===== config.mk =====
export PLATFORM = ihp-sg13g2
export DESIGN_NAME = fetch_stage_flat
export DESIGN_NICKNAME = d
export VERILOG_FILES = /design/src/rtl/wisc_pkg.sv /design/src/rtl/fetch_stage_if.sv /design/src/rtl/if_id_reg.sv /design/src/rtl/fetch_stage.sv /design/src/flat_wrapper.sv
export SDC_FILE = /design/constraint.sdc
export NUM_CORES = 1
export LEC_CHECK = 0
export BUFFER_PORTS_ARGS = -buffer_cell sg13g2_buf_4
export CAP_MARGIN = 10
export CORE_MARGIN = 20
export CORE_UTILIZATION = 45
export CTS_CLUSTER_DIAMETER = 120
export DETAILED_ROUTE_END_ITERATION = 16
export PLACE_DENSITY = 0.74
export SLEW_MARGIN = 15
export SYNTH_ARGS = -nofsm -noshare
export SYNTH_HDL_FRONTEND = slang
export SYNTH_SLANG_ARGS = --single-unit
export TNS_END_PERCENT = 30

===== constraint.sdc =====
create_clock -name clk -period 1.3 [get_ports clk]
set_clock_uncertainty 0.2 [all_clocks]
set_input_delay 0.065 -clock clk [delete_from_list [all_inputs] [get_ports clk]]
set_output_delay 0.065 -clock clk [all_outputs]
set_load 0.03 [all_outputs]

===== src/rtl/wisc_pkg.sv =====
// Shared types and constants for the 16-bit WISC pipeline.
// Holds the fetch FSM states, the IF/ID record and the ISA constants.
package wisc_pkg;

  localparam int PC_W = 16;
  localparam int INSTR_W = 16;
  localparam logic [3:0] HLT_OPCODE = 4'hF;
  localparam logic [PC_W-1:0] RESET_PC = '0;

  typedef enum logic [1:0] {
    FETCH = 2'd0,
    HOLD  = 2'd1,
    HALT  = 2'd2
  } fetch_state_t;

  typedef struct packed {
    logic [INSTR_W-1:0] instr;
    logic [PC_W-1:0]    pc_plus2;
    logic               valid;
  } if_id_t;

endpackage


===== src/rtl/fetch_stage_if.sv =====
// Instruction-memory handshake plus the IF/ID outputs seen by Decode.
// master = fetch stage, slave = memory/decode side.
interface fetch_stage_if #(
  parameter int PC_W = wisc_pkg::PC_W
);

  logic                         imem_req_o;
  logic [PC_W-1:0]              imem_addr_o;
  logic                         imem_rdy_i;
  logic [wisc_pkg::INSTR_W-1:0] imem_data_i;
  logic [wisc_pkg::INSTR_W-1:0] if_id_instr_o;
  logic [PC_W-1:0]              if_id_pc_plus2_o;
  logic                         if_id_valid_o;

  modport master (
    output imem_req_o, imem_addr_o,
    input  imem_rdy_i, imem_data_i,
    output if_id_instr_o, if_id_pc_plus2_o, if_id_valid_o
  );

  modport slave (
    input  imem_req_o, imem_addr_o,
    output imem_rdy_i, imem_data_i,
    input  if_id_instr_o, if_id_pc_plus2_o, if_id_valid_o
  );

endinterface


===== src/rtl/if_id_reg.sv =====
// Generic pipeline stage register: payload plus valid, kill > load > hold.
// Latency 1 cycle; holding is simply load=0 and kill=0.
module if_id_reg #(
  parameter int W = 32
) (
  input  logic         clk,
  input  logic         rst_n,
  input  logic         load,
  input  logic         kill,
  input  logic [W-1:0] d,
  output logic [W-1:0] q,
  output logic         vld
);

  // Kill only drops valid; the stale payload is harmless behind a bubble.
  always_ff @(posedge clk or negedge rst_n) begin
    if (!rst_n) begin
      q   <= '0;
      vld <= 1'b0;
    end else if (kill) begin
      vld <= 1'b0;
    end else if (load) begin
      q   <= d;
      vld <= 1'b1;
    end
  end

endmodule


===== src/rtl/fetch_stage.sv =====
// WISC instruction fetch: owns the PC, requests imem, loads IF/ID one cycle after rdy.
// Stall parks a just-returned instruction in a one-entry skid buffer; flush beats everything.
module fetch_stage #(
  parameter int              PC_W       = 16,
  parameter logic [PC_W-1:0] RESET_PC   = '0,
  parameter logic [3:0]      HLT_OPCODE = 4'hF
) (
  input  logic              clk,
  input  logic              rst_n,
  input  logic              stall_i,
  input  logic              flush_i,
  input  logic [PC_W-1:0]   redirect_pc_i,
  fetch_stage_if.master     bus,
  output logic              halted_o
);

  import wisc_pkg::INSTR_W;
  import wisc_pkg::fetch_state_t;
  import wisc_pkg::FETCH;
  import wisc_pkg::HOLD;
  import wisc_pkg::HALT;

  localparam logic [PC_W-1:0] PC_STEP    = PC_W'(2);
  localparam logic [PC_W-1:0] ALIGN_MASK = ~PC_W'(1);

  typedef struct packed {
    logic [INSTR_W-1:0] instr;
    logic [PC_W-1:0]    pc_plus2;
  } fetch_pkt_t;

  fetch_state_t    state, state_nxt;
  logic [PC_W-1:0] pc, pc_nxt, pc_plus2;
  fetch_pkt_t      fetched, skid, skid_nxt, rf_d, rf_q;
  logic            rf_load, rf_kill, rf_vld;
  logic            fetched_hlt, skid_hlt;

  assign pc_plus2    = pc + PC_STEP;
  assign fetched     = '{instr: bus.imem_data_i, pc_plus2: pc_plus2};
  assign fetched_hlt = (bus.imem_data_i[INSTR_W-1 -: 4] == HLT_OPCODE);
  assign skid_hlt    = (skid.instr[INSTR_W-1 -: 4] == HLT_OPCODE);

  always_ff @(posedge clk or negedge rst_n) begin
    if (!rst_n) begin
      state <= FETCH;
      pc    <= RESET_PC;
      skid  <= '0;
    end else begin
      state <= state_nxt;
      pc    <= pc_nxt;
      skid  <= skid_nxt;
    end
  end

  always_comb begin
    state_nxt = state;
    pc_nxt    = pc;
    skid_nxt  = skid;
    rf_load   = 1'b0;
    rf_kill   = 1'b0;
    rf_d      = fetched;

    if (flush_i) begin
      // Any outstanding request is abandoned; the skid contents become dead.
      pc_nxt    = redirect_pc_i & ALIGN_MASK;
      rf_kill   = 1'b1;
      state_nxt = FETCH;
    end else begin
      unique case (state)
        FETCH: begin
          if (bus.imem_rdy_i) begin
            pc_nxt = pc_plus2;
            if (!stall_i) begin
              rf_load = 1'b1;
              if (fetched_hlt) state_nxt = HALT;
            end else begin
              skid_nxt  = fetched;
              state_nxt = HOLD;
            end
          end else if (!stall_i) begin
            rf_kill = 1'b1;
          end
        end
        HOLD: begin
          if (!stall_i) begin
            rf_load   = 1'b1;
            rf_d      = skid;
            state_nxt = skid_hlt ? HALT : FETCH;
          end
        end
        HALT: begin
          if (!stall_i) rf_kill = 1'b1;
        end
        default: state_nxt = FETCH;
      endcase
    end
  end

  if_id_reg #(.W($bits(fetch_pkt_t))) u_if_id (
    .clk   (clk),
    .rst_n (rst_n),
    .load  (rf_load),
    .kill  (rf_kill),
    .d     (rf_d),
    .q     (rf_q),
    .vld   (rf_vld)
  );

  assign bus.imem_req_o       = (state == FETCH);
  assign bus.imem_addr_o      = pc;
  assign bus.if_id_instr_o    = rf_q.instr;
  assign bus.if_id_pc_plus2_o = rf_q.pc_plus2;
  assign bus.if_id_valid_o    = rf_vld;
  assign halted_o             = (state == HALT);

endmodule

===== src/flat_wrapper.sv =====
// flat-port wrapper written by rule: the top's interface ports become plain ports
module fetch_stage_flat import wisc_pkg::INSTR_W; import wisc_pkg::fetch_state_t; import wisc_pkg::FETCH; import wisc_pkg::HOLD; import wisc_pkg::HALT;
#(
  parameter int              PC_W       = 16,
  parameter logic [PC_W-1:0] RESET_PC   = '0,
  parameter logic [3:0]      HLT_OPCODE = 4'hF
)
  (clk, rst_n, stall_i, flush_i, redirect_pc_i, halted_o, bus_imem_req_o, bus_imem_addr_o, bus_imem_rdy_i, bus_imem_data_i, bus_if_id_instr_o, bus_if_id_pc_plus2_o, bus_if_id_valid_o);
  fetch_stage_if #(.PC_W(PC_W)) bus_i ();
  input  logic clk;
  input  logic rst_n;
  input  logic stall_i;
  input  logic flush_i;
  input  logic [PC_W-1:0] redirect_pc_i;
  output logic halted_o;
  output wire logic [$bits(bus_i.imem_req_o)-1:0] bus_imem_req_o;
  output wire logic [$bits(bus_i.imem_addr_o)-1:0] bus_imem_addr_o;
  input wire logic [$bits(bus_i.imem_rdy_i)-1:0] bus_imem_rdy_i;
  input wire logic [$bits(bus_i.imem_data_i)-1:0] bus_imem_data_i;
  output wire logic [$bits(bus_i.if_id_instr_o)-1:0] bus_if_id_instr_o;
  output wire logic [$bits(bus_i.if_id_pc_plus2_o)-1:0] bus_if_id_pc_plus2_o;
  output wire logic [$bits(bus_i.if_id_valid_o)-1:0] bus_if_id_valid_o;
  assign bus_imem_req_o = bus_i.imem_req_o;
  assign bus_imem_addr_o = bus_i.imem_addr_o;
  assign bus_i.imem_rdy_i = bus_imem_rdy_i;
  assign bus_i.imem_data_i = bus_imem_data_i;
  assign bus_if_id_instr_o = bus_i.if_id_instr_o;
  assign bus_if_id_pc_plus2_o = bus_i.if_id_pc_plus2_o;
  assign bus_if_id_valid_o = bus_i.if_id_valid_o;
  fetch_stage #(.PC_W(PC_W), .RESET_PC(RESET_PC), .HLT_OPCODE(HLT_OPCODE)) u_core (.clk(clk), .rst_n(rst_n), .stall_i(stall_i), .flush_i(flush_i), .redirect_pc_i(redirect_pc_i), .bus(bus_i), .halted_o(halted_o));
endmodule

# Word level (Yosys, flattened, before mapping)
# Index checks and enable logic that the tools add are counted.
# op_classes
addsub,1
n_reduce_logical,8
muxes,22
bitwise_logic,2
n_eq_ne,8
# ops
op,count
2-to-1 mux 32 bit,3
2-to-1 mux 16 bit,3
adder 16 x 2 -> 16 bit (second input constant),1
2-to-1 mux 2 bit,6
equality test 4 bit (second input constant),2
2-to-1 mux 1 bit,7
one-hot mux 2 bit (3 select lines),1
nonzero test 2 bit,3
!= test 4 x 3 -> 1 bit (second input constant),1
one-hot mux 1 bit (2 select lines),2
AND reduction 2 bit,2
AND reduction 4 bit,1
!= test 3 x 2 -> 1 bit (second input constant),1
!= test 3 bit (second input constant),1
AND reduction 3 bit,1
equality test 2 x 1 -> 1 bit (second input constant),1
equality test 2 bit (second input constant),1
zero test 2 bit,1
!= test 2 bit (second input constant),1
inverter 1 bit,2
# totals
output_inout_bits,51
inputBits,37
elab_cells,47
reg_bits,83

# Depth between registers and ports, before layout
# Gate-level depths: netlist (run 1).
# logic_depth
ltp_word,6
depth_mapped,7
depth_no_buf,4

# Hierarchy
# From an unflattened synthesis (run 1), not the netlist that was laid out.
# hier_totals
hier_cells,383
hier_area_um2,7622.1
# modules_own_cells
mod,cells_per_inst,instances,seq_area_each_um2,area_per_inst_um2
fetch_stage,311,1,2400.5,5234.4
if_id_reg,72,1,1616.6,2387.8

# Worst setup path before layout (run 1)
# OpenSTA, ideal clock, no wires.
# synth_timing
kind,register -> register
start,register u_core.pc[1] (netlist: u_core.bus.imem_addr_o[1])
end,register u_core.pc[8] (netlist: u_core.bus.imem_addr_o[8])
arrival_ns,1.044
setup_time_ns,0.121
required_ns,0.979
setup_slack_ns,-0.065
stages_incl_launch_ff,5
n_path_buf,0
cell_sequence,dfrbpq_1 -> nand3_1 -> nor4_2 -> mux2_1 -> nand2b_1
# synth_between
elab_chain_cells,4
# synth_rtl
element,line,rtl
start: declaration,fetch_stage.sv:32,"logic [PC_W-1:0] pc, pc_nxt, pc_plus2;"
start signal: assignment,fetch_stage.sv:49,pc <= pc_nxt;
adder 16 x 2 -> 16 bit,fetch_stage.sv:37,assign pc_plus2 = pc + PC_STEP;
2-to-1 mux 16 bit,fetch_stage.sv:70,if (bus.imem_rdy_i) begin
2-to-1 mux 16 bit,fetch_stage.sv:68,unique case (state)
2-to-1 mux 16 bit,fetch_stage.sv:62,if (flush_i) begin
# No other way between the ends. The select of a mux whose other input is x is not followed.
# A chain may end at the register's enable or synchronous reset.

# Worst setup path in the final report (run 1)
# layout_timing
start,register u_core.pc[3] (netlist: u_core.bus.imem_addr_o[3])
end,register u_core.pc[12] (netlist: u_core.bus.imem_addr_o[12])
# The elaborated chain is that of the path after synthesis.

==> results by stage, run 1 <==
Final layout:
- The final layout contains 621 nets.
- Once layout is complete, the utilization of the core stands at 65.2%.
- The count of non-filler cells in the finished layout is 597.
- The diode insertion count for antenna repair is 0.
- The post-route netlist has 27.5% of its cells at a drive strength greater than 1.
- Relative to the synthesized area, the layout overhead comes to 39.7%.
- The cell area after layout is 10500 sq um.
- Fill cells in the final layout number 738.

Power and ir drop:
- The sequential power share is 57.2%.
- In this run the static leakage power is 445 nW.
- Internal power comes to 5.88 mW.
- The peak ir drop on the vdd network is 6520 uV.
- Of the total power, combinational logic draws 20.9%.
- In this run the power density over the cells is 723 nW/um^2.
- The clock network burns 22.0% of the power.
- In this run the power spent charging and discharging nets is 1.68 mW.
- The post-route total power is 7.57 mW.
- Net switching is 22.2% of the power.

Floorplanning:
- The initial cell density of the core is 46.7%.
- The flow inserted 0 tap cells.
- The die covers 28600 sq um.
- The number of cell rows is 33.
- The area of the core is 16000 sq um.
- The die boundary width is 169 um.
- The die is 169 um tall.
- The number of ports placed on the die boundary is 88.

STA:
- The worst path uses 100% of the clock period.
- Setup repair after global routing could not meet its margin everywhere.
- The time the final worst path needs with I/O delays and setup is 1.30 ns.
- The final-layout setup total negative slack is -0.00328 ns.
- The timing-limited maximum frequency is 0.767 GHz.
- The slew at the pin closest to its max-slew limit is 0.222 ns.
- The max-fanout violation count is 1.
- The final hold slack is 0.0796 ns.
- The number of setup violations in the final report is 1.
- The worst pin sits at a relative slew slack of 91.1%.
- The number of hold-slack violations in the final timing report is 0.
- The final number of max-transition violations is 0.
- Across all setup checks in the final design, the least slack found is -0.00328 ns.

Global routing:
- The total congestion overflow is 0.
- The number of antenna violations at the first check in global routing is 0.
- The first global-routing pass estimated 24.6 mm of wire.
- The number of global-route vias before repair is 3695.
- In the global route stage, overall resource usage came out at 7.57%.
- The maximum number of pins on one net before global-route repair is 17.

Min path:
- The worst hold-check path type is primary input to flip-flop.

Clocking:
- The clock root buffer master is buf_4.
- The number of clock buffers added by TritonCTS is 17.
- Clock latency on the worst-skew pair, taken at its later pin, is 0.34 ns.
- The number of clock sinks seen by CTS is 82.
- In this run the number of H-tree levels came out at 4.
- TritonCTS built the clock tree.
- The register clock-pin slew on the reported worst setup and hold paths is 0.04 ns.
- The clock passes through at most 2 buffers.

Critical path:
- The arrival time at the worst endpoint is 1.32 ns.
- In this design, the stage delay of the slowest critical-path cell is 0.21 ns.
- Walking the worst path, the cells encountered are nand4_1 -> buf_2 -> nor4_2 -> mux2_1 -> nand2b_1.
- The startpoint type of the worst setup path is a flip-flop.
- The worst-path maximum fanout is 8.
- The required time of the critical path is 1.31 ns.
- The worst-path cell with the longest stage delay is mux2_1.
- The worst setup path is of the flip-flop to flip-flop kind.
- STA classifies the critical path endpoint as a flip-flop.

Job:
- The number of max-capacitance violations reported is 0.

Drt:
- The final route contains 3575 vias.
- The number of nets with antenna violations after routing is 0.
- The routed design uses 400 um of Metal4 wire.
- The final layout contains routed wiring with a total length of 15.9 mm.
- The post-route Metal2 wirelength is 8.46 mm.
- The detailed router finished its first iteration with 176 violations.
- The first detailed-routing pass took 5 iterations.
- The wire length on Metal3 is 7.07 mm.
- Dividing the detail-routed via count by the number of cells gives 5.99.
- After detailed routing, the number of remaining DRC violations is 0.
- Dividing the detail-routed wire length by the instance count gives 26.7 um.

Placement:
- During placement, the flow inserted port buffers numbering 85.
- The routability congestion estimate is 0.519.
- The area of placed instances is 9120 sq um.
- The number of placed instances, taps included, is 512.
- The HPWL after detailed placement is 12.0 mm.
- The pre-CTS worst setup slack is -0.00483 ns.

Yosys:
- The post-synthesis cell count is 372.
- The number of nets handed over by synthesis was 409.
- The leading area contributor after synthesis is dfrbpq_1.
- Ranked by total cell area, the synthesized netlist is headed by dfrbpq_1 54%, mux2_1 15%, xnor2_1 3.5%.
- The area share of the largest cell type after synthesis is 53.6%.
- The synthesized area per cell is 20.1 sq um.
- The netlist uses 36 different library cells.
- Counting flops and latches in the post-synthesis netlist gives 82.
- The cell area that synthesis handed to floorplanning was 7490 sq um.
- The total of warnings raised by yosys is 1.
- The share of the Yosys chip area taken by registers is 53.6%.

Outcome:
- The run finished, with violations left.
- The checks that failed: max-fanout violations, negative setup slack.
-- cell families (layout without fill, tap and decap cells) --
kind of cell | after synthesis | in the layout | synth area share [%]
AOI/OAI and AO/OA | 54 | 54 | 7.02
other | 1 | 1 | 0.0969
muxes | 60 | 60 | 14.5
xor gates and xnor gates | 20 | 20 | 3.88
buffers and inverters | 36 | 261 | 5.30
DFF | 82 | 82 | 53.6
and+or+nand+nor | 119 | 119 | 15.5
-- power by group through the flow --
stage	sequential (mW)	combinational [mW]	clock [mW]
2_1_floorplan	4.60	0.518	0
3_3_place_gp	4.34	1.46	0
3_5_place_dp	4.36	1.48	0
4_1_cts	4.33	1.57	1.69
5_1_grt	4.37	1.70	1.78
6_report	4.32	1.58	1.66
-- worst paths after layout --
check                                                            from                                      to  slack, ns  cells past startpoint
max in group asynchronous                                       rst_n              u_core.skid[0]$_DFFE_PN0P_       0.35                      4
worst min register to register             u_core.skid[0]$_DFFE_PN0P_         u_core.u_if_id.q[0]$_DFFE_PN0P_       0.08                      2
worst max register to register  u_core.bus.imem_addr_o[3]$_DFFE_PN0P_  u_core.bus.imem_addr_o[12]$_DFFE_PN0P_     -0.003                      5
min in group asynchronous                                       rst_n         u_core.u_if_id.q[5]$_DFFE_PN0P_       0.10                      2
worst min-delay path                                 redirect_pc_i[3]   u_core.bus.imem_addr_o[3]$_DFFE_PN0P_       0.08                      4
worst max-delay path            u_core.bus.imem_addr_o[3]$_DFFE_PN0P_  u_core.bus.imem_addr_o[12]$_DFFE_PN0P_     -0.003                      5
-- cells in the final DEF, fill, tap and decap left out, drive strengths merged, types with 2 or more instances in the layout --
cell type	netlist	layout
inv	12	26
dlygate4sd3	0	39
xor2	2	2
nor2	21	21
nand4	10	10
and4	2	2
xnor2	18	18
nand2b	8	8
dfrbpq	82	82
a21oi	15	15
nand3b	3	3
and2	5	5
or4	4	4
buf	24	196
o21ai	22	22
nor2b	5	5
nand3	11	11
nor3	16	16
mux2	60	60
nor4	12	12
a22oi	15	15
nand2	20	20
-- critical path, delay by kind of cell (launching register included) --
family	cells	cell delay, ns
and+or+nand+nor	3	0.42
buffers and inverters	1	0.15
DFF	1	0.20
muxes	1	0.21
-- layout make-up --
class                   instances  area (sq um)  share of cell area, %
clock buffers                  18           399                   3.81
clock inverters                14          76.2                  0.728
inverters                      12          65.3                  0.624
multi-input cells             253          3120                   29.8
flip-flops and latches         82          4030                   38.5
tie cells                       1          7.26                 0.0693
repair buffers                217          2770                   26.4
-- synthesized netlist by cell type, drive strengths merged --
| cell type | count |
|---|---|
| a21o | 1 |
| nor2 | 21 |
| a221oi | 1 |
| inv | 12 |
| and2 | 5 |
| mux2 | 60 |
| buf | 24 |
| o21ai | 22 |
| xor2 | 2 |
| nand3 | 11 |
| nor3 | 16 |
| a22oi | 15 |
| a21oi | 15 |
| or2 | 1 |
| or3 | 1 |
| dfrbpq | 82 |
| nand3b | 3 |
| nand2 | 20 |
| and4 | 2 |
| nor4 | 12 |
| nor2b | 5 |
| nand4 | 10 |
| tielo | 1 |
| xnor2 | 18 |
| nand2b | 8 |
| or4 | 4 |
-- metal layers --
metal	vias to the layer above	part of all wire (%)	track usage [%]
Metal5	-	0	0
Metal4	0	2.5	0.0482
Metal3	80	44	11.7
Metal2	1661	53	19.4
Metal1	1834	-	-
-- timing repair --
action | 4_1_cts | 5_1_grt
pin swaps | 1 | 7
setup buffers | 3 | 11
setup endpoints to repair | 11 | 63
gates resized for setup | 2 | 21
endpoints found under the hold margin | 89 | 0
hold buffers | 39 | 0
-- sequential cells by signal (all words and copies together), names as in the netlist --
signal	count
u_core.u_if_id.q	32
u_core.state	2
u_core.skid	32
u_core.bus.imem_addr_o	15
u_core.u_if_id.vld	1
No activity file was read; power rests on OpenSTA's default activity.
==> run 2: changes to the inputs <==
--- a/config.mk
+++ b/config.mk
@@ -5,7 +5,7 @@
 export SDC_FILE = /design/constraint.sdc
 export NUM_CORES = 1
 export LEC_CHECK = 0
-export BUFFER_PORTS_ARGS = -buffer_cell sg13g2_buf_4
+export BUFFER_PORTS_ARGS = -buffer_cell sg13g2_buf_2
 export CAP_MARGIN = 10
 export CORE_MARGIN = 20
 export CORE_UTILIZATION = 45
==> run 2 against run 1 <==
  * The run ends with max-fanout violations unresolved
  * Via count decreased by 1.9%
  * Maximum frequency increased by 1.6%
  * Combinational power decreased by 10%
  * Sequential power about the same
  * Die area unchanged
  * Cell count decreased by 1.8%
  * Count of clock-buffer cells in the layout unchanged
  * Register-to-register slack improved by 0.02 ns
  * Critical path depth unchanged
  * Critical path type unchanged
  * Largest cell class unchanged
  * Largest power group unchanged
==> results by stage, run 2 (synthesis gave the netlist of run 1 again) <==
Outcome:
- Run status: complete, but fails checks (unchanged).
- Failing checks: max-fanout violations (was max-fanout violations, negative setup slack).

STA:
- The slew at the pin closest to its max-slew limit was 0.239 ns (was 0.222 ns).
- The timing-limited maximum frequency came to 0.779 GHz (was 0.767 GHz).
- The number of setup violations in the final report came to 0 (was 1).
- The time the final worst path needs with I/O delays and setup was 1.28 ns (was 1.30 ns).
- The final number of max-transition violations is 0 (unchanged).
- RSZ-0062 raised after global routing: yes (unchanged).
- The final-layout setup total negative slack is 0 ns (was -0.00328 ns).
- The final hold slack is 0.0700 ns (was 0.0796 ns).
- The smallest setup slack after layout is 0.0167 ns (was -0.00328 ns).
- The final critical-path share of the clock period was 98.7% (was 100%).
- The max-fanout violation count is 1 (unchanged).
- The number of hold-slack violations in the final timing report is 0 (unchanged).
- The worst slew margin relative to its limit is 90.5% (was 91.1%).

Floorplanning:
- The die boundary width is 169 um (unchanged).
- The tap cell count is 0 (unchanged).
- The number of cell rows is 33 (unchanged).
- The number of ports placed on the die boundary is 88 (unchanged).
- The overall die area came to 28600 sq um (unchanged).
- The area of the core was 16000 sq um (unchanged).
- The initial cell density of the core was 46.7% (unchanged).
- The height of the chip is 169 um (unchanged).

Critical path:
- The setup slack of the most critical reg-to-reg path was 0.02 ns (was -0.003 ns).
- The reg-to-reg startpoint is u_core.bus.imem_addr_o[1]$_DFFE_PN0P_ (was u_core.bus.imem_addr_o[3]$_DFFE_PN0P_).
- The startpoint type of the worst setup path is a flip-flop (unchanged).
- The destination of the worst register-to-register timing path was u_core.bus.imem_addr_o[14]$_DFFE_PN0P_ (was u_core.bus.imem_addr_o[12]$_DFFE_PN0P_).
- The type of the setup path with the least slack is flip-flop to flip-flop (unchanged).
- The capture point of the critical path is u_core.bus.imem_addr_o[14]$_DFFE_PN0P_ (was u_core.bus.imem_addr_o[12]$_DFFE_PN0P_).
- The required time of the critical path came to 1.31 ns (about the same).
- The element type at the critical path end was a flip-flop (unchanged).
- The startpoint of the worst setup timing path is u_core.bus.imem_addr_o[1]$_DFFE_PN0P_ (was u_core.bus.imem_addr_o[3]$_DFFE_PN0P_).
- The arrival time at the worst endpoint is 1.29 ns (was 1.32 ns).
- The worst-path maximum fanout is 8 (unchanged).
- The depth of the worst register-to-register path is 5 (unchanged).

Global routing:
- The global-route wire length before repair is 25.2 mm (was 24.6 mm).
- The number of global-route vias before repair is 3784 (was 3695).
- The maximum number of pins on one net before global-route repair was 17 (unchanged).
- The number of antenna violations at the first check in global routing is 0 (unchanged).
- The overall track demand over capacity in global routing was 7.78% (was 7.57%).
- The total congestion overflow is 0 (unchanged).

Drt:
- The number of nets with antenna violations after routing is 0 (unchanged).
- The final routed wirelength across all metal layers is 16.5 mm (was 15.9 mm).
- The number of vias in the routed layout is 3506 (was 3575).
- The number of DRC markers after the initial detailed-route iteration was 227 (was 176).
- The total iterations of the first detailed-routing run is 4 (was 5).
- The routed via count divided by cell count was 5.98 (was 5.99).
- The average wire length per cell after detail routing is 28.2 um (was 26.7 um).
- The final routed DRC violation total is 0 (unchanged).

Power and ir drop:
- The post-route total power is 7.41 mW (was 7.57 mW).
- The peak ir drop on the vdd network was 13100 uV (was 6520 uV).
- The static leakage is 462 nW (was 445 nW).
- The power density relative to cell area is 747 nW/um^2 (was 723 nW/um^2).

Placement:
- The routability congestion estimate is 0.521 (was 0.519).
- The port buffer count is 85 (unchanged).
- The HPWL after detailed placement was 12.2 mm (was 12.0 mm).
- The area of placed instances is 8620 sq um (was 9120 sq um).
- The pre-CTS worst setup slack came to -0.00845 ns (was -0.00483 ns).
- The placed cell count is 506 (was 512).

Final layout:
- The count of non-filler cells in the finished layout is 586 (was 597).
- The cell area after layout was 9920 sq um (was 10500 sq um).
- The relative area change from synthesis to final layout is 32.5% (was 39.7%).
- The fraction of the core area covered by cells at the end of the flow came to 61.8% (was 65.2%).
- The leading cell type in the layout, fill and taps excluded is buf_2 (was buf_4).
- Most used cells in the layout excluding fill and tap cells: 104 x buf_2, 74 x dfrbpq_1, 60 x mux2_1 (was 96 x buf_4, 73 x dfrbpq_1, 60 x mux2_1).
- The diode insertion count for antenna repair is 0 (unchanged).
- The number of nets in the layout is 610 (was 621).
- The layout cell share with drive strength beyond 1 is 28.2% (was 27.5%).

Min path:
- The worst hold-check path type is primary input to flip-flop (unchanged).

Clocking:
- The register clock-pin slew on the reported worst setup and hold paths is 0.04 ns (about the same).
- The source-to-sink clock delay at the later pin of the worst-skew pair is 0.33 ns (was 0.34 ns).
- The clock root buffer master was buf_4 (unchanged).
- The maximum clock insertion buffer count is 2 (unchanged).
- The number of levels in the clock H-tree is 4 (unchanged).
- The number of clock sinks seen by CTS is 82 (unchanged).
- The CTS tree is built (unchanged).
- The number of buffers added by the clock tree synthesis step was 17 (unchanged).

Job:
- The number of max-capacitance violations reported was 0 (unchanged).
## run 2: how the worst min path moves through the flow
stage                startpoint                                     end  slack (ns)  depth (start not counted)
2_1_floorplan             rst_n  u_core.bus.imem_addr_o[10]$_DFFE_PN0P_       -0.04                          0
3_3_place_gp   redirect_pc_i[6]   u_core.bus.imem_addr_o[6]$_DFFE_PN0P_        0.03                          3
3_5_place_dp   redirect_pc_i[9]   u_core.bus.imem_addr_o[9]$_DFFE_PN0P_        0.03                          3
4_1_cts        redirect_pc_i[9]   u_core.bus.imem_addr_o[9]$_DFFE_PN0P_        0.06                          4
5_1_grt        redirect_pc_i[9]   u_core.bus.imem_addr_o[9]$_DFFE_PN0P_        0.06                          4
6_report       redirect_pc_i[9]   u_core.bus.imem_addr_o[9]$_DFFE_PN0P_        0.07                          4
## run 2: where the power goes
group | switching [mW] | total [mW] | internal, mW
clock network | 0.701 | 1.67 | 0.968
logic | 0.778 | 1.42 | 0.644
registers | 0.207 | 4.32 | 4.11
## run 2: what timing repair did
action                                  4_1_cts  5_1_grt
endpoints found under the setup margin        3       44
endpoints found under the hold margin        81        0
setup buffers                                 2        7
pin swaps                                     0       18
hold buffers                                 39        0
gates resized for setup                       2       22
gates cloned                                  0        0
## run 2: area by class of cell
class                   instances  area (sq um)
flip-flops and latches         82          4030
repair buffers                206          2200
tie cells                       1          7.26
fillers                       788          6120
clock buffers                  18           399
clock inverters                14          76.2
inverters                      12          67.1
multi-input cells             253          3140
## run 2: layer usage
layer / global-route usage (%) / wire length [um] / up-vias
Metal1: - / - / 1812
Metal5: 0 / 0 / -
Metal3: 11.7 / 6980 / 80
Metal2: 20.4 / 9050 / 1614
Metal4: 0.112 / 476 / 0
## run 2: critical path, stage by stage (launching register included)
cell and delay (ns):
dfrbpq_2 0.21, nand4_1 0.10, buf_2 0.16, nor4_1 0.19, mux2_1 0.21, nand2b_1 0.09
==> run 3: changes to the inputs <==
--- a/config.mk
+++ b/config.mk
@@ -12,7 +12,6 @@
 export CTS_CLUSTER_DIAMETER = 120
 export DETAILED_ROUTE_END_ITERATION = 16
 export PLACE_DENSITY = 0.74
-export SLEW_MARGIN = 15
 export SYNTH_ARGS = -nofsm -noshare
 export SYNTH_HDL_FRONTEND = slang
 export SYNTH_SLANG_ARGS = --single-unit
==> constraint.sdc (replaced) <==
create_clock -name clk -period 1.3 [get_ports clk]
set_clock_uncertainty 0.2 [all_clocks]
set_input_delay 0.195 -clock clk [delete_from_list [all_inputs] [get_ports clk]]
set_output_delay 0.195 -clock clk [all_outputs]
set_load 0.03 [all_outputs]
==> run 3 against run 2 <==
  * The run still ends with max-fanout violations unresolved
  * Sequential power about the same
  * Wire length down 3.5%
  * Total power about the same
  * Setup slack worse by 0.012 ns
  * Clock power about the same
  * Sequential share of layout area down 0.38 points
  * Global-route usage down 0.19 points
  * Largest cell class unchanged
==> results by stage, run 3 (synthesis gave the netlist of run 1 again) <==
Floorplanning:
- The tap cell count is 0 (unchanged).
- The number of ports placed on the die boundary is 88 (unchanged).
- The number of cell rows is 33 (unchanged).
- The area of the core came to 16000 sq um (unchanged).
- The overall die area was 28600 sq um (unchanged).
- The initial cell density of the core is 46.7% (unchanged).
- The height of the chip was 169 um (unchanged).
- The die boundary width is 169 um (unchanged).

Critical path:
- The element type at the critical path end is a flip-flop (unchanged).
- The setup slack of the most critical reg-to-reg path is 0.005 ns (was 0.02 ns).
- The worst-path maximum fanout was 3 (was 8).
- The startpoint type of the worst setup path is a flip-flop (unchanged).
- The arrival time at the worst endpoint is 1.31 ns (was 1.29 ns).
- The required time of the critical path is 1.31 ns (about the same).
- The type of the setup path with the least slack is flip-flop to flip-flop (unchanged).

Drt:
- The average wire length per cell after detail routing is 27.1 um (was 28.2 um).
- The total iterations of the first detailed-routing run is 5 (was 4).
- The number of vias in the routed layout is 3556 (was 3506).
- The final routed DRC violation total was 0 (unchanged).
- The number of nets with antenna violations after routing is 0 (unchanged).
- The routed via count divided by cell count is 6.04 (was 5.98).
- The wire length on Metal3 is 7.01 mm (was 6.98 mm).
- The final routed wirelength across all metal layers is 15.9 mm (was 16.5 mm).
- The number of DRC markers after the initial detailed-route iteration came to 169 (was 227).
- The post-route Metal2 wirelength was 8.42 mm (was 9.05 mm).
- The Metal4 wire length is 512 um (was 476 um).
- The highest metal layer with signal wires is Metal4 (unchanged).

Global routing:
- The overall track demand over capacity in global routing is 7.58% (was 7.78%).
- The total congestion overflow is 0 (unchanged).
- The number of antenna violations at the first check in global routing came to 0 (unchanged).
- The number of global-route vias before repair is 3731 (was 3784).
- The maximum number of pins on one net before global-route repair is 17 (unchanged).
- The global-route wire length before repair is 24.7 mm (was 25.2 mm).

Clocking:
- The register clock-pin slew on the reported worst setup and hold paths is 0.04 ns (about the same).
- The number of clock sinks seen by CTS was 82 (unchanged).
- The CTS tree is built (unchanged).
- The number of buffers added by the clock tree synthesis step is 17 (unchanged).
- The clock root buffer master is buf_4 (unchanged).
- The number of levels in the clock H-tree was 4 (unchanged).
- The maximum clock insertion buffer count came to 2 (unchanged).
- The source-to-sink clock delay at the later pin of the worst-skew pair is 0.33 ns (about the same).

STA:
- The time the final worst path needs with I/O delays and setup is 1.30 ns (was 1.28 ns).
- The worst slew margin relative to its limit is 90.7% (was 90.5%).
- The final number of max-transition violations is 0 (unchanged).
- The final-layout setup total negative slack is 0 ns (unchanged).
- The slew at the pin closest to its max-slew limit is 0.234 ns (was 0.239 ns).
- The max-fanout violation count came to 1 (unchanged).
- The number of hold-slack violations in the final timing report came to 0 (unchanged).
- The final critical-path share of the clock period is 99.6% (was 98.7%).
- The timing-limited maximum frequency is 0.772 GHz (was 0.779 GHz).
- The number of setup violations in the final report was 0 (unchanged).
- RSZ-0062 raised after global routing: yes (unchanged).

Final layout:
- The count of filler cells inserted in the layout is 768 (was 788).
- The number of nets in the layout is 613 (was 610).
- The relative area change from synthesis to final layout came to 33.8% (was 32.5%).
- The leading cell type in the layout, fill and taps excluded is buf_2 (unchanged).
- The diode insertion count for antenna repair is 0 (unchanged).
- Most used cells in the layout excluding fill and tap cells: 104 x buf_2, 73 x dfrbpq_1, 60 x mux2_1 (was 104 x buf_2, 74 x dfrbpq_1, 60 x mux2_1).
- The layout cell share with drive strength beyond 1 came to 29.5% (was 28.2%).

Min path:
- The worst hold-check path type is primary input to flip-flop (unchanged).

Power and ir drop:
- The power density relative to cell area is 739 nW/um^2 (was 747 nW/um^2).
- The static leakage is 463 nW (was 462 nW).
- The post-route total power is 7.41 mW (about the same).
- The peak ir drop on the vdd network is 13000 uV (was 13100 uV).

Outcome:
- Failing checks: max-fanout violations (unchanged).
- Run status: complete, but fails checks (unchanged).

Job:
- The number of max-capacitance violations reported came to 0 (unchanged).

Placement:
- The routability congestion estimate is 0.521 (about the same).
- The HPWL after detailed placement is 12.0 mm (was 12.2 mm).
- The port buffer count is 85 (unchanged).
-- run 3: cell count changes in the layout (fill, tap and decap cells not counted), sizes merged --
cell / change
dlygate4sd3: -2
buf: +5
-- run 3: critical path, cell delays in order (launching register included) --
cell and delay, ns:
dfrbpq_2 0.20, nand3_1 0.16, buf_1 0.12, nor4_2 0.17, buf_2 0.13, nand4_1 0.13, nand3b_1 0.07
-- run 3: routing by layer --
layer   GRT usage (%)  up-vias
Metal5              0        -
Metal4         0.0803        0
Metal3           11.6       96
Metal2           19.6     1635
Metal1              -     1825
-- run 3: per-stage QoR --
stage / instances / area [sq um] / util, % / setup slack, ns / hold slack [ns]
after global placement: 509 / 8770 / 54.6 / -0.00335 / 0.0660
final: 589 / 10000 / 62.5 / 0.00496 / 0.0217
after detailed placement: 509 / 8770 / 54.6 / -0.0477 / 0.0689
after CTS: 577 / 9830 / 61.3 / 0.0103 / -0.130
after global routing: 589 / 10000 / 62.5 / -0.0381 / 0.0218
after floorplan: 372 / 7500 / - / -0.00592 / 0.0569
-- run 3: timing repair --
item,in CTS,in global routing
setup buffers,0,11
hold endpoints to repair,54,1
endpoints found under the setup margin,12,62
gates resized for setup,2,20
pin swaps,0,8
hold buffers,36,1
-- run 3: layout make-up --
cell class / instances / area (sq um) / share of cell area, %
Sequential cell: 82 / 4030 / 40.2
Multi-Input combinational cell: 253 / 3120 / 31.1
Timing Repair Buffer: 209 / 2320 / 23.2
Clock buffer: 18 / 399 / 3.98
Clock inverter: 14 / 76.2 / 0.760
Inverter: 12 / 65.3 / 0.652
Tie cell: 1 / 7.26 / 0.0724
-- run 3: power breakdown --
part	internal, mW	total (mW)	switching (mW)
Clock	0.968	1.66	0.695
Combinational	0.659	1.43	0.767
Sequential	4.11	4.32	0.203
Total	5.74	7.41	1.67
-- run 3: path summary, 6_finish.rpt --
check                                                            from                                    end  cells after the start
worst max-delay path            u_core.bus.imem_addr_o[1]$_DFFE_PN0P_  u_core.bus.imem_addr_o[7]$_DFFE_PN0P_                      6
worst min-delay path                                   bus_imem_rdy_i       u_core.u_if_id.q[15]$_DFFE_PN0P_                      5
worst max register to register  u_core.bus.imem_addr_o[1]$_DFFE_PN0P_  u_core.bus.imem_addr_o[7]$_DFFE_PN0P_                      6
worst min register to register             u_core.skid[0]$_DFFE_PN0P_             u_core.skid[0]$_DFFE_PN0P_                      1
max in group asynchronous                                       rst_n             u_core.skid[7]$_DFFE_PN0P_                      4
min in group asynchronous                                       rst_n        u_core.u_if_id.q[5]$_DFFE_PN0P_                      2
